$ cat config.mk
export PLATFORM = ihp-sg13g2
export DESIGN_NAME = instr_decode_buffer
export DESIGN_NICKNAME = d
export VERILOG_FILES = /design/src/rtl/mips_pkg.sv /design/src/rtl/instr_field_decode.sv /design/src/rtl/instr_decode_buffer.sv
export SDC_FILE = /design/constraint.sdc
export NUM_CORES = 1
export LEC_CHECK = 0
export ABC_AREA = 1
export BUFFER_PORTS_ARGS = -buffer_cell sg13g2_buf_2
export CAP_MARGIN = 20
export CORE_MARGIN = 24
export CORE_UTILIZATION = 30
export DETAILED_ROUTE_END_ITERATION = 12
export PLACE_DENSITY_LB_ADDON = 0.05
export SLEW_MARGIN = 20
export SYNTH_ARGS = -nofsm -noshare
export SYNTH_HDL_FRONTEND = slang
export SYNTH_HIERARCHICAL = 1
export SYNTH_SLANG_ARGS = --single-unit
$ cat constraint.sdc
create_clock -name clk -period 1.5 [get_ports clk]
set_clock_uncertainty 0.1 [all_clocks]
set_input_delay 0.3 -clock clk [delete_from_list [all_inputs] [get_ports clk]]
set_output_delay 0.3 -clock clk [all_outputs]
set_load 0.01 [all_outputs]
$ cat src/rtl/mips_pkg.sv
// Shared MIPS decode constants: opcode values, instruction type encoding and field positions.
package mips_pkg;

    localparam int unsigned InstrW = 32;

    localparam logic [5:0] OpRtype = 6'h00;
    localparam logic [5:0] OpJ     = 6'h02;
    localparam logic [5:0] OpJal   = 6'h03;
    localparam logic [5:0] OpBeq   = 6'h04;
    localparam logic [5:0] OpBne   = 6'h05;
    localparam logic [5:0] OpAddi  = 6'h08;
    localparam logic [5:0] OpAndi  = 6'h0C;
    localparam logic [5:0] OpOri   = 6'h0D;
    localparam logic [5:0] OpLw    = 6'h23;
    localparam logic [5:0] OpSw    = 6'h2B;

    typedef enum logic [1:0] {
        TypeR = 2'd0,
        TypeI = 2'd1,
        TypeJ = 2'd2
    } instr_type_e;

    localparam int unsigned OpcodeLsb = 26;
    localparam int unsigned RsLsb     = 21;
    localparam int unsigned RtLsb     = 16;
    localparam int unsigned RdLsb     = 11;
    localparam int unsigned ShamtLsb  = 6;
    localparam int unsigned FunctLsb  = 0;
    localparam int unsigned ImmLsb    = 0;
    localparam int unsigned TargetLsb = 0;

    function automatic logic opcode_legal(input logic [5:0] op);
        return op inside {OpRtype, OpJ, OpJal, OpBeq, OpBne, OpAddi, OpAndi, OpOri, OpLw, OpSw};
    endfunction

endpackage

$ cat src/rtl/instr_field_decode.sv
// Combinational field extraction and type classification of one 32-bit MIPS instruction.
module instr_field_decode
    import mips_pkg::*;
(
    input  logic [InstrW-1:0] instr,
    output logic [5:0]        opcode,
    output logic [4:0]        rs,
    output logic [4:0]        rt,
    output logic [4:0]        rd,
    output logic [4:0]        shamt,
    output logic [5:0]        funct,
    output logic [31:0]       imm,
    output logic [25:0]       target,
    output logic [1:0]        instr_type
);

    instr_type_e type_enc;

    assign opcode = instr[OpcodeLsb +: 6];
    assign rs     = instr[RsLsb +: 5];
    assign rt     = instr[RtLsb +: 5];
    assign rd     = instr[RdLsb +: 5];
    assign shamt  = instr[ShamtLsb +: 5];
    assign funct  = instr[FunctLsb +: 6];
    assign imm    = {{16{instr[ImmLsb + 15]}}, instr[ImmLsb +: 16]};
    assign target = instr[TargetLsb +: 26];

    always_comb begin
        type_enc = TypeI;
        if (opcode == OpRtype) begin
            type_enc = TypeR;
        end else if (opcode == OpJ || opcode == OpJal) begin
            type_enc = TypeJ;
        end
    end

    assign instr_type = type_enc;

endmodule

$ cat src/rtl/instr_decode_buffer.sv
// Two-entry instruction buffer between fetch and decode, presenting decoded head fields.
// Optional illegal-opcode flagging is enabled with the ILLEGAL_OPCODE_CHECK_EN macro.
module instr_decode_buffer
    import mips_pkg::*;
#(
    parameter int unsigned PC_W   = 5,
    parameter int unsigned DATA_W = 32
) (
    input  logic              clk,
    input  logic              reset,
    input  logic              flush,
    input  logic              in_valid,
    output logic              in_ready,
    input  logic [DATA_W-1:0] in_instr,
    input  logic [PC_W-1:0]   in_pc,
    output logic              out_valid,
    input  logic              out_ready,
    output logic [PC_W-1:0]   out_pc,
    output logic [5:0]        out_opcode,
    output logic [4:0]        out_rs,
    output logic [4:0]        out_rt,
    output logic [4:0]        out_rd,
    output logic [4:0]        out_shamt,
    output logic [5:0]        out_funct,
    output logic [31:0]       out_imm,
    output logic [25:0]       out_target,
    output logic [1:0]        out_type,
    output logic              out_illegal,
    output logic [1:0]        count
);

    logic [DATA_W-1:0] instr_mem [2];
    logic [PC_W-1:0]   pc_mem    [2];

    logic       wr_ptr_q, wr_ptr_d;
    logic       rd_ptr_q, rd_ptr_d;
    logic [1:0] count_q, count_d;
    logic       push, pop;

    assign in_ready  = (count_q != 2'd2);
    assign out_valid = (count_q != 2'd0);
    assign count     = count_q;

    // Flush wins over both transfers so no stale entry survives it.
    assign push = in_valid && in_ready && !flush;
    assign pop  = out_valid && out_ready && !flush;

    always_comb begin
        count_d  = count_q;
        wr_ptr_d = wr_ptr_q;
        rd_ptr_d = rd_ptr_q;
        if (flush) begin
            count_d  = 2'd0;
            wr_ptr_d = 1'b0;
            rd_ptr_d = 1'b0;
        end else begin
            if (push) wr_ptr_d = ~wr_ptr_q;
            if (pop)  rd_ptr_d = ~rd_ptr_q;
            case ({push, pop})
                2'b10:   count_d = count_q + 2'd1;
                2'b01:   count_d = count_q - 2'd1;
                default: count_d = count_q;
            endcase
        end
    end

    always_ff @(posedge clk) begin
        if (reset) begin
            count_q  <= 2'd0;
            wr_ptr_q <= 1'b0;
            rd_ptr_q <= 1'b0;
        end else begin
            count_q  <= count_d;
            wr_ptr_q <= wr_ptr_d;
            rd_ptr_q <= rd_ptr_d;
        end
    end

    // Storage is deliberately unreset; occupancy alone decides what is valid.
    always_ff @(posedge clk) begin
        if (push) begin
            instr_mem[wr_ptr_q] <= in_instr;
            pc_mem[wr_ptr_q]    <= in_pc;
        end
    end

    assign out_pc = pc_mem[rd_ptr_q];

    instr_field_decode u_field_decode (
        .instr      (instr_mem[rd_ptr_q]),
        .opcode     (out_opcode),
        .rs         (out_rs),
        .rt         (out_rt),
        .rd         (out_rd),
        .shamt      (out_shamt),
        .funct      (out_funct),
        .imm        (out_imm),
        .target     (out_target),
        .instr_type (out_type)
    );

`ifdef ILLEGAL_OPCODE_CHECK_EN
    assign out_illegal = out_valid && !opcode_legal(out_opcode);
`else
    assign out_illegal = 1'b0;
`endif

endmodule

==> metrics.log, run 1 <==
INFO  metric i_o_pins = 144
INFO  metric metal4RoutedLength = 5 µm
INFO  metric detailedPlacementHpwl = 12.3 mm
INFO  metric total_die_area = 0.0415 mm²
INFO  metric count_of_non_filler_cells_in_the_finished_layout = 626
INFO  metric post_route_cell_area = 0.00933 mm²
INFO  metric grt_pass1_wl = 22.3 mm
INFO  metric drc = 0
INFO  metric detail-route-antenna-nets = 0
INFO  metric outcome = complete, but fails checks
INFO  metric synth.cell_area = 0.00727 mm²
INFO  metric p_total = 6730 µW
INFO  metric insertedDiodeCount = 0
INFO  metric pins_over_their_fanout_limit = 1
INFO  metric yosysTopAreaCell = dfrbpq_1
INFO  metric p_leak = 0.939 µW
INFO  metric layout-drive-gt1-share = 0.292
INFO  metric timing.hold.worst.class = primary input to flop
INFO  metric period_needed = 1.47 ns
INFO  metric grt_start_max_net_pins = 17
INFO  metric post-route-period-util = 0.977
INFO  metric worst_ir_drop_vdd = 0.00317 V
INFO  metric sequential_cell_area = 0.00387 mm²
INFO  metric die_width = 204 µm
INFO  metric fill_cell_total_of_the_finished_layout = 1,506
INFO  metric setup_viol = 0
INFO  metric unrepaired_setup_endpoints_after_global_routing = true
INFO  metric metal2_length = 7.58 mm
INFO  metric worst_ep_arrival_time = 1.07 ns
INFO  metric floorplan.rows = 40
INFO  metric route.metal3.wl = 7.33 mm
INFO  metric netlist_instances = 457
INFO  metric cts-htree-levels = 4
INFO  metric clock_latency = 0.30 ns
INFO  metric final_cell_mix = buf_2 (151), nand2_1 (81), tiehi (79)
INFO  metric grt-ovfl-total = 0
INFO  metric worstPathRequired = 1.10 ns
INFO  metric start_util = 0.309
INFO  metric area_delta_synth_final = 28.3%
INFO  metric timing.critical_path.max_delay_family = flip-flops
INFO  metric slew_viol_final = 0
INFO  metric finalWeightedCongestion = 0.594
INFO  metric timing.max_cap.violations = 0
INFO  metric core = 0.0235 mm²
INFO  metric yosys_warnings = 4
INFO  metric top_achievable_clock_speed = 0.682 GHz
INFO  metric finalNetCount = 669
INFO  metric synth.top_cells.by_area = dfrbpq_1 (53%), o21ai_1 (9.4%), buf_1 (9.3%)
INFO  metric io_buffers = 142
INFO  metric wl_per_cell = 23.8 µm
INFO  metric tapCellCount = 0
INFO  metric max_stage_delay = 0.22 ns
INFO  metric globalRouteTotalUtil = 0.0493
INFO  metric synth_seq_cells = 79
INFO  metric postSynthAreaPerCell = 15.9 µm²
INFO  metric sequential_fraction_of_the_synthesis_area = 0.532
INFO  metric finalHoldViolations = 0
INFO  metric place_ws = 0.177 ns
INFO  metric total_cts_buffers = 17
INFO  metric slew-limit-headroom = 0.930
INFO  metric dr_total_vias = 2,991
INFO  metric cp_cell_sequence = buf_8 -> mux2_1 -> nor2_2 -> nand3_1 -> buf_2
INFO  metric critical_path.max_fanout = 7
INFO  metric clk_transition_reported_paths = 0.03 ns
INFO  metric setup.worst_path.start_class = flop
INFO  metric critical_path.endpoint_type = output pin
INFO  metric dr.first_iter.drc_count = 50
INFO  metric cts_max_path_buffers = 2
INFO  metric place_area = 0.00847 mm²
INFO  metric placed_cells = 603
INFO  metric drt_pre_antenna_iters = 4
INFO  metric layout_commonest_cell = buf_2
INFO  metric routed_via_density = 4.78
INFO  metric multi_input_logic_area = 0.00219 mm²
INFO  metric number_of_distinct_library_cells_after_synthesis = 23
INFO  metric drt_wl_total = 14.9 mm
INFO  metric critical_path.n_buffers_inverters = 2
INFO  metric die_height = 204 µm
INFO  metric layout_setup_ws = 0.0343 ns
INFO  metric holdBufCountCts = 0
INFO  metric violated_checks = max-fanout violations
INFO  metric buffer_type_at_the_clock_tree_root = buf_8
INFO  metric first_global_vias = 3,323
INFO  metric synth_top_cell_area_share = 0.532
INFO  metric max_slew.worst_pin.slew = 0.175 ns
INFO  metric path_class = flop to output pin
INFO  metric power.density_cell_area = 721 mW/mm²
INFO  metric grt_antenna_before_repair = 0
INFO  metric cts_tree = done
INFO  metric slowest_stage = dfrbpq_2
INFO  metric clkSinkCount = 79
[layer usage]
metal   vias up  track usage  share of wire
Metal1     1680            -              -
Metal2     1307        0.112           0.51
Metal3        4       0.0876           0.49
Metal4        0            0        0.00034
Metal5        -            0              0
[tightest hold or removal path, delay by kind of cell]
kind,cells,cell delay (ns)
buffers and inverters,2,0.10
AO/OA/AOI/OAI,1,0.06
[metrics by stage]
stage | util | setup TNS (ns) | hold WS (ns)
floorplan | - | 0 | 0.167
global placement | 0.360 | 0 | 0.176
detailed placement | 0.360 | 0 | 0.181
CTS | 0.396 | 0 | 0.0743
global route | 0.397 | -0.0988 | 0.0674
finish | 0.397 | 0 | 0.0924
[flip-flops by register name, summed over array words and instances (netlist names), named ones only]
register,flops
count,2
wr_ptr_q,1
pc_mem,10
rd_ptr_q,1
instr_mem,64
[kinds of logic (layout without fill, tap and decap cells)]
kind of cell / Yosys count / in the layout / share of synthesized area
compound gates: 76 / 76 / 0.0948
xor+xnor: 2 / 2 / 0.00399
buf+inv: 157 / 248 / 0.164
flops: 79 / 79 / 0.532
mux: 37 / 37 / 0.0923
other cells: 2 / 80 / 0.00200
simple gates: 104 / 104 / 0.110
[worst paths after layout]
check,start,cells after the start,endpoint,slack (ns)
worst max-delay path,flop,5,out_type[0],0.03
worst min-delay path,in_instr[29],3,instr_mem[0][29],0.09
worst max register to register,count[1],8,instr_mem[0][25],0.27
worst min register to register,instr_mem[0][23],2,instr_mem[0][23],0.19
[synthesized netlist by cell type, drive strengths merged]
cell / instances
buf: 111
nand2: 83
dfrbpq: 79
o21ai: 75
inv: 46
mux2: 37
nor2: 12
nor2b: 3
nand2b: 2
nand3: 2
nor3: 2
xor2: 2
a21oi: 1
tiehi: 1
tielo: 1
[what timing repair did]
action / CTS / global route
setup endpoints to repair: 63 / 30
setup buffers: 2 / 3
gates resized for setup: 15 / 1
pin swaps: 2 / 1
hold endpoints to repair: 0 / 0
[power by group]
group	switching (µW)	internal, µW
Sequential	126	3370
Clock	671	1600
Combinational	502	463
[cell type report]
| class | instances | area share |
|---|---|---|
| Clock buffer | 17 | 0.0803 |
| Clock inverter | 1 | 0.000583 |
| Inverter | 46 | 0.0268 |
| Multi-Input combinational cell | 219 | 0.235 |
| Sequential cell | 79 | 0.415 |
| Tie cell | 80 | 0.0622 |
| Timing Repair Buffer | 184 | 0.180 |
Power figures use the tool's default switching activity.
==> run 2: changes to the inputs <==
--- a/config.mk
+++ b/config.mk
@@ -11,7 +11,8 @@
 export CORE_MARGIN = 24
 export CORE_UTILIZATION = 30
 export DETAILED_ROUTE_END_ITERATION = 12
-export PLACE_DENSITY_LB_ADDON = 0.05
+export PLACE_DENSITY = 0.61
+export RECOVER_POWER = 50
 export SLEW_MARGIN = 20
 export SYNTH_ARGS = -nofsm -noshare
 export SYNTH_HDL_FRONTEND = slang
==> run 2 against run 1 <==
The run still ends with max-fanout violations unresolved. Worst hold slack about the same. Total power about the same. Die area unchanged. Sequential share of layout area about the same. Non-clock buffer count up 2. Combinational power up 0.7%.
==> metrics.log, run 2 (same netlist as run 1, synthesis figures left out) <==
INFO  metric outcome = complete, but fails checks
INFO  metric violated_checks = max-fanout violations
INFO  metric metal4RoutedLength = 85 µm (+1600%)
INFO  metric grt_antenna_before_repair = 0 (unchanged)
INFO  metric cts-htree-levels = 4 (unchanged)
INFO  metric share_clk_of_total_power = 0.335 (-0.002)
INFO  metric timing.hold.worst_endpoint = instr_mem[1][17]
INFO  metric comb_power_share = 0.145 (about the same)
INFO  metric hold_path.startpoint = in_instr[17]
INFO  metric critical_path.max_fanout = 8 (+1)
INFO  metric regToRegStartpoint = count[0]
INFO  metric sequential_cell_area = 0.00387 mm² (unchanged)
INFO  metric max_slew.worst_pin.slew = 0.226 ns (+0.0510 ns)
INFO  metric fill_cell_total_of_the_finished_layout = 1,483 (-1.5%)
INFO  metric drt_wl_total = 15.1 mm (+1.3%)
INFO  metric internal_power = 5420 µW (about the same)
INFO  metric i_o_pins = 144 (unchanged)
INFO  metric power.density_cell_area = 721 mW/mm² (about the same)
INFO  metric setup.worst_path.start_class = flop
INFO  metric regMostFlops = instr_mem
INFO  metric finalHoldViolations = 0 (unchanged)
INFO  metric layout-drive-gt1-share = 0.272 (-0.0200)
INFO  metric pins_over_their_fanout_limit = 1 (unchanged)
INFO  metric unrepaired_setup_endpoints_after_global_routing = true
INFO  metric cts_tree = done
INFO  metric setup_viol = 0 (unchanged)
INFO  metric wl_per_cell = 24.1 µm (+0.98%)
INFO  metric slew-limit-headroom = 0.910 (-0.0203)
INFO  metric start_util = 0.309 (unchanged)
INFO  metric layout_commonest_cell = buf_2
INFO  metric globalRouteTotalUtil = 0.0497 (+0.000395)
INFO  metric first_global_vias = 3,282 (-1.2%)
INFO  metric grt-ovfl-total = 0 (unchanged)
INFO  metric clk_transition_reported_paths = 0.03 ns (about the same)
INFO  metric floorplan.rows = 40 (unchanged)
INFO  metric finalWeightedCongestion = 0.611 (+2.9%)
INFO  metric min_path_cells = 3 (unchanged)
INFO  metric detail-route-antenna-nets = 0 (unchanged)
INFO  metric multi_input_logic_area = 0.00219 mm² (-0.25%)
INFO  metric critical_path.endpoint_type = output pin
INFO  metric slowest_stage = dfrbpq_2
INFO  metric r2r-end = instr_mem[1][22]
INFO  metric share_seq_of_total_power = 0.520 (about the same)
INFO  metric crit_path_frequent_cell = buf_8
INFO  metric p_sw_frac = 0.194 (+0.000557)
INFO  metric route.metal3.wl = 6.94 mm (-5.2%)
INFO  metric finalSetupTns = 0 ns (unchanged)
INFO  metric metal2_length = 8.08 mm (+6.6%)
INFO  metric routed_via_density = 4.82 (+0.78%)
INFO  metric setup.reg_to_reg.worst_slack = 0.19 ns (-0.08 ns)
INFO  metric worstPathRequired = 1.10 ns (about the same)
INFO  metric insertedDiodeCount = 0 (unchanged)
INFO  metric finalNetCount = 671 (+0.30%)
INFO  metric dr_total_vias = 3,024 (+1.1%)
INFO  metric path_class = flop to output pin
INFO  metric place_ws = 0.198 ns (+0.0205 ns)
INFO  metric drc = 0 (unchanged)
INFO  metric die_height = 204 µm (unchanged)
INFO  metric tapCellCount = 0 (unchanged)
INFO  metric clock_latency = 0.29 ns (about the same)
INFO  metric core = 0.0235 mm² (unchanged)
INFO  metric slew_viol_final = 0 (unchanged)
INFO  metric top_achievable_clock_speed = 0.683 GHz (+0.17%)
INFO  metric layout_setup_ws = 0.0367 ns (+0.00246 ns)
INFO  metric grt_start_max_net_pins = 20 (+3)
INFO  metric area_delta_synth_final = 28.3% (about the same)
INFO  metric worst_ep_arrival_time = 1.06 ns (about the same)
INFO  metric max_ffs_per_register = 64 (unchanged)
INFO  metric die_width = 204 µm (unchanged)
INFO  metric timing.hold.worst.class = primary input to flop
INFO  metric dr.first_iter.drc_count = 82 (+64%)
INFO  metric final_cell_mix = buf_2 (138), nand2_1 (81), tiehi (79)
INFO  metric grt_pass1_wl = 22.6 mm (+1.3%)
INFO  metric total_die_area = 0.0415 mm² (unchanged)
INFO  metric buffer_type_at_the_clock_tree_root = buf_8
INFO  metric p_leak = 0.945 µW (+0.64%)
INFO  metric period_needed = 1.46 ns (-0.00246 ns)
INFO  metric cp_cell_sequence = buf_8 -> buf_8 -> mux2_1 -> inv_2 -> nand2_2 -> nand3_1 -> buf_2
INFO  metric io_buffers = 142 (unchanged)
INFO  metric total_cts_buffers = 17 (unchanged)
INFO  metric drt_pre_antenna_iters = 4 (unchanged)
INFO  metric detailedPlacementHpwl = 12.6 mm (+2.0%)
INFO  metric worst_ir_drop_vdd = 0.00961 V (+200%)
INFO  metric worst-r2r-cell-count = 6 (-2)
INFO  metric max_stage_delay = 0.20 ns (-0.02 ns)
INFO  metric total_switching_power = 1300 µW (+0.26%)
INFO  metric post-route-period-util = 0.976 (-0.00164)
INFO  metric timing.max_cap.violations = 0 (unchanged)
INFO  metric clkSinkCount = 79 (unchanged)
INFO  metric cts_max_path_buffers = 2 (unchanged)
[run 2: layout make-up]
cell class | instances | area share
multi-input combinational | 219 | 0.235
tie | 80 | 0.0622
clock buffer | 17 | 0.0803
timing repair buffer | 186 | 0.180
inverter | 46 | 0.0270
clock inverter | 1 | 0.000584
sequential | 79 | 0.415
[run 2: what timing repair did]
| item | CTS | global route |
|---|---|---|
| pin swaps | 0 | 2 |
| resized for setup | 14 | 4 |
| setup buffers | 2 | 3 |
| hold endpoints to repair | 0 | 0 |
| endpoints found under the setup margin | 74 | 15 |
| hold buffers | 0 | 0 |
[run 2: through the flow]
| step | utilization | instances | cell area [µm²] | power, µW | hold slack [ns] |
|---|---|---|---|---|---|
| CTS | 0.396 | 623 | 9320 | 6800 | 0.0629 |
| finish | 0.397 | 628 | 9330 | 6720 | 0.0921 |
| floorplan | - | 535 | 7840 | 4140 | 0.167 |
| global route | 0.397 | 628 | 9330 | 7030 | 0.0409 |
| global placement | 0.361 | 603 | 8480 | 4470 | 0.177 |
| detailed placement | 0.361 | 603 | 8480 | 4500 | 0.181 |
[run 2: worst max-delay path by stage]
stage,cells past startpoint,start,end
finish,7,flop,out_type[0]
CTS,7,flop,out_type[0]
global placement,4,flop,out_imm[13]
detailed placement,4,flop,out_rt[4]
global route,7,flop,out_type[0]
floorplan,4,flop,out_imm[15]
[run 2: critical path: cells and delay by family (launching register included)]
family        cells  cell delay [ns]
simple gates      2             0.10
buf+inv           4             0.31
flops             1             0.20
mux               1             0.16
[run 2: power groups by stage]
stage          Clock, µW  Sequential [µW]  Combinational [µW]
6_report            2250             3490                 973
5_1_grt             2400             3530                1090
4_1_cts             2310             3500                 994
3_5_place_dp           0             3520                 980
3_3_place_gp           0             3510                 962
2_1_floorplan          0             3470                 664
[run 2: layer usage]
layer   track usage  share of wire  up-vias
Metal1            -              -     1685
Metal2        0.118           0.53     1319
Metal3       0.0844           0.46       20
Metal4            0         0.0056        0
Metal5            0              0        -
==> run 3: changes to the inputs <==
--- a/config.mk
+++ b/config.mk
@@ -10,6 +10,7 @@
 export CAP_MARGIN = 20
 export CORE_MARGIN = 24
 export CORE_UTILIZATION = 30
+export CTS_BUF_LIST = sg13g2_buf_16
 export DETAILED_ROUTE_END_ITERATION = 12
 export PLACE_DENSITY = 0.61
 export RECOVER_POWER = 50
==> run 3 against run 2 <==
The flow still finishes with violations (max-fanout violations). Total power grew 0.37%. Cell area is 0.56% lower. Fmax grew 1.8%. Utilization decreased by 0.22 points. Worst hold slack improved by 0.083 ns. Largest power group unchanged. Sequential cell count unchanged. Critical path depth stayed put. Sequential power about the same. Wire length fell by 0.36%. First-iteration DRC count decreased by 4.9%.
==> metrics.log, run 3 (same netlist as run 1, synthesis figures left out) <==
INFO  metric drt_wl_total = 15.1 mm (-0.36%)
INFO  metric pins_over_their_fanout_limit = 1 (unchanged)
INFO  metric top_achievable_clock_speed = 0.695 GHz (+1.8%)
INFO  metric power.density_cell_area = 728 mW/mm² (+0.94%)
INFO  metric finalWeightedCongestion = 0.611 (unchanged)
INFO  metric worst_ep_arrival_time = 1.04 ns (-0.02 ns)
INFO  metric drt_pre_antenna_iters = 4 (unchanged)
INFO  metric grt-ovfl-total = 0 (unchanged)
INFO  metric tapCellCount = 0 (unchanged)
INFO  metric detail-route-antenna-nets = 0 (unchanged)
INFO  metric cts_tree = done
INFO  metric finalNetCount = 668 (-0.45%)
INFO  metric grt_antenna_before_repair = 0 (unchanged)
INFO  metric grt_pass1_wl = 22.6 mm (about the same)
INFO  metric regToRegStartpoint = count[0]
INFO  metric max_slew.worst_pin.slew = 0.225 ns (-0.000619 ns)
INFO  metric critical_path.max_fanout = 8 (unchanged)
INFO  metric total_cts_buffers = 17 (unchanged)
INFO  metric period_needed = 1.44 ns (-0.0253 ns)
INFO  metric drc = 0 (unchanged)
INFO  metric core = 0.0235 mm² (unchanged)
INFO  metric clock_latency = 0.21 ns (-0.08 ns)
INFO  metric total_die_area = 0.0415 mm² (unchanged)
INFO  metric holdBufCountCts = 0 (unchanged)
INFO  metric finalSetupTns = 0 ns (unchanged)
INFO  metric die_width = 204 µm (unchanged)
INFO  metric layout_setup_ws = 0.0620 ns (+0.0253 ns)
INFO  metric die_height = 204 µm (unchanged)
INFO  metric cts_max_path_buffers = 2 (unchanged)
INFO  metric cts-htree-levels = 4 (unchanged)
INFO  metric place_area = 0.00848 mm² (unchanged)
INFO  metric unrepaired_setup_endpoints_after_global_routing = false
INFO  metric hold_path.startpoint = in_instr[17]
INFO  metric clk_transition_reported_paths = 0.02 ns (about the same)
INFO  metric globalRouteTotalUtil = 0.0497 (unchanged)
INFO  metric critical_path.endpoint_type = output pin
INFO  metric placed_cells = 603 (unchanged)
INFO  metric setup_viol = 0 (unchanged)
INFO  metric dr_total_vias = 3,015 (-0.30%)
INFO  metric insertedDiodeCount = 0 (unchanged)
INFO  metric post-route-period-util = 0.959 (-0.0169)
INFO  metric timing.max_cap.violations = 0 (unchanged)
INFO  metric grt_start_max_net_pins = 20 (unchanged)
INFO  metric max_ffs_per_register = 64 (unchanged)
INFO  metric layout-drive-gt1-share = 0.254 (-0.0179)
INFO  metric final_cell_mix = buf_2 (132), nand2_1 (82), tiehi (79)
INFO  metric violated_checks = max-fanout violations
INFO  metric count_of_non_filler_cells_in_the_finished_layout = 625 (-0.48%)
INFO  metric buffer_type_at_the_clock_tree_root = buf_16
INFO  metric area_delta_synth_final = 27.5%
INFO  metric dr.first_iter.drc_count = 78 (-4.9%)
INFO  metric worstPathRequired = 1.10 ns (about the same)
INFO  metric slew-limit-headroom = 0.910 (about the same)
INFO  metric routed_via_density = 4.82 (+0.18%)
INFO  metric post_route_cell_area = 0.00928 mm² (-0.56%)
INFO  metric clkSinkCount = 79 (unchanged)
INFO  metric timing.hold.worst.class = primary input to flop
INFO  metric detailedPlacementHpwl = 12.6 mm (unchanged)
INFO  metric io_buffers = 142 (unchanged)
INFO  metric floorplan.rows = 40 (unchanged)
INFO  metric wl_per_cell = 24.1 µm (+0.11%)
INFO  metric setup.worst_path.start_class = flop
INFO  metric min_path_cells = 3 (unchanged)
INFO  metric finalHoldViolations = 0 (unchanged)
INFO  metric i_o_pins = 144 (unchanged)
INFO  metric start_util = 0.309 (unchanged)
INFO  metric p_leak = 0.945 µW (about the same)
INFO  metric regMostFlops = instr_mem
INFO  metric worst_ir_drop_vdd = 0.00917 V (-4.6%)
INFO  metric p_total = 6750 µW (+0.37%)
INFO  metric worst-r2r-cell-count = 6 (unchanged)
INFO  metric place_ws = 0.198 ns (unchanged)
INFO  metric path_class = flop to output pin
INFO  metric slew_viol_final = 0 (unchanged)
INFO  metric first_global_vias = 3,280 (-0.061%)
INFO  metric outcome = complete, but fails checks
INFO  metric layout_commonest_cell = buf_2
-- run 3: cell types whose count changed in the layout (fill, tap and decap cells not counted) --
cell,change
nand2_2,-1
buf_8,-3
buf_1,+5
inv_2,-1
buf_2,-6
mux2_1,+2
nand2_1,+1
buf_16,+1
mux2_2,-2
inv_1,+1
-- run 3: report_power, final --
part,internal [µW],switching [µW],total [µW]
Clock,1630,657,2290
Sequential,3370,129,3500
Combinational,447,513,960
Total,5450,1300,6750
-- run 3: through the flow --
stage / hold slack, ns / utilization
3_5_place_dp: 0.181 / 0.361
4_1_cts: 0.142 / 0.394
5_1_grt: 0.110 / 0.394
3_3_place_gp: 0.177 / 0.361
2_1_floorplan: 0.167 / -
6_report: 0.175 / 0.394
-- run 3: cell type report --
type                            instances  area [µm²]
Tie cell                               80         581
Inverter                               46         250
Fill cell                            1492       14200
Clock buffer                           17         771
Timing Repair Buffer                  183        1610
Sequential cell                        79        3870
Clock inverter                          1        5.44
Multi-Input combinational cell        219        2180
-- run 3: worst paths after layout --
check | end | slack, ns
max | out_type[0] | 0.06
min | instr_mem[1][17] | 0.18
min reg2reg | instr_mem[1][17] | 0.19
max reg2reg | instr_mem[1][22] | 0.19
-- run 3: per-layer routing --
metal | wire length [µm] | up-vias | global-route usage
Metal1 | - | 1680 | -
Metal2 | 8060 | 1325 | 0.117
Metal3 | 6960 | 10 | 0.0848
Metal4 | 22 | 0 | 0
Metal5 | 0 | - | 0
-- run 3: worst max-delay path, cell delays in order (launching register included) --
cell and delay [ns]:
dfrbpq_2 0.20, buf_8 0.09, buf_2 0.12, mux2_1 0.20, inv_1 0.04, nand2_1 0.05
nand3_1 0.04, buf_2 0.08
-- run 3: what timing repair did --
item                       CTS  global route
gates resized for setup      3             3
pin swaps                    0             0
setup endpoints to repair   64            33
setup buffers                0             1
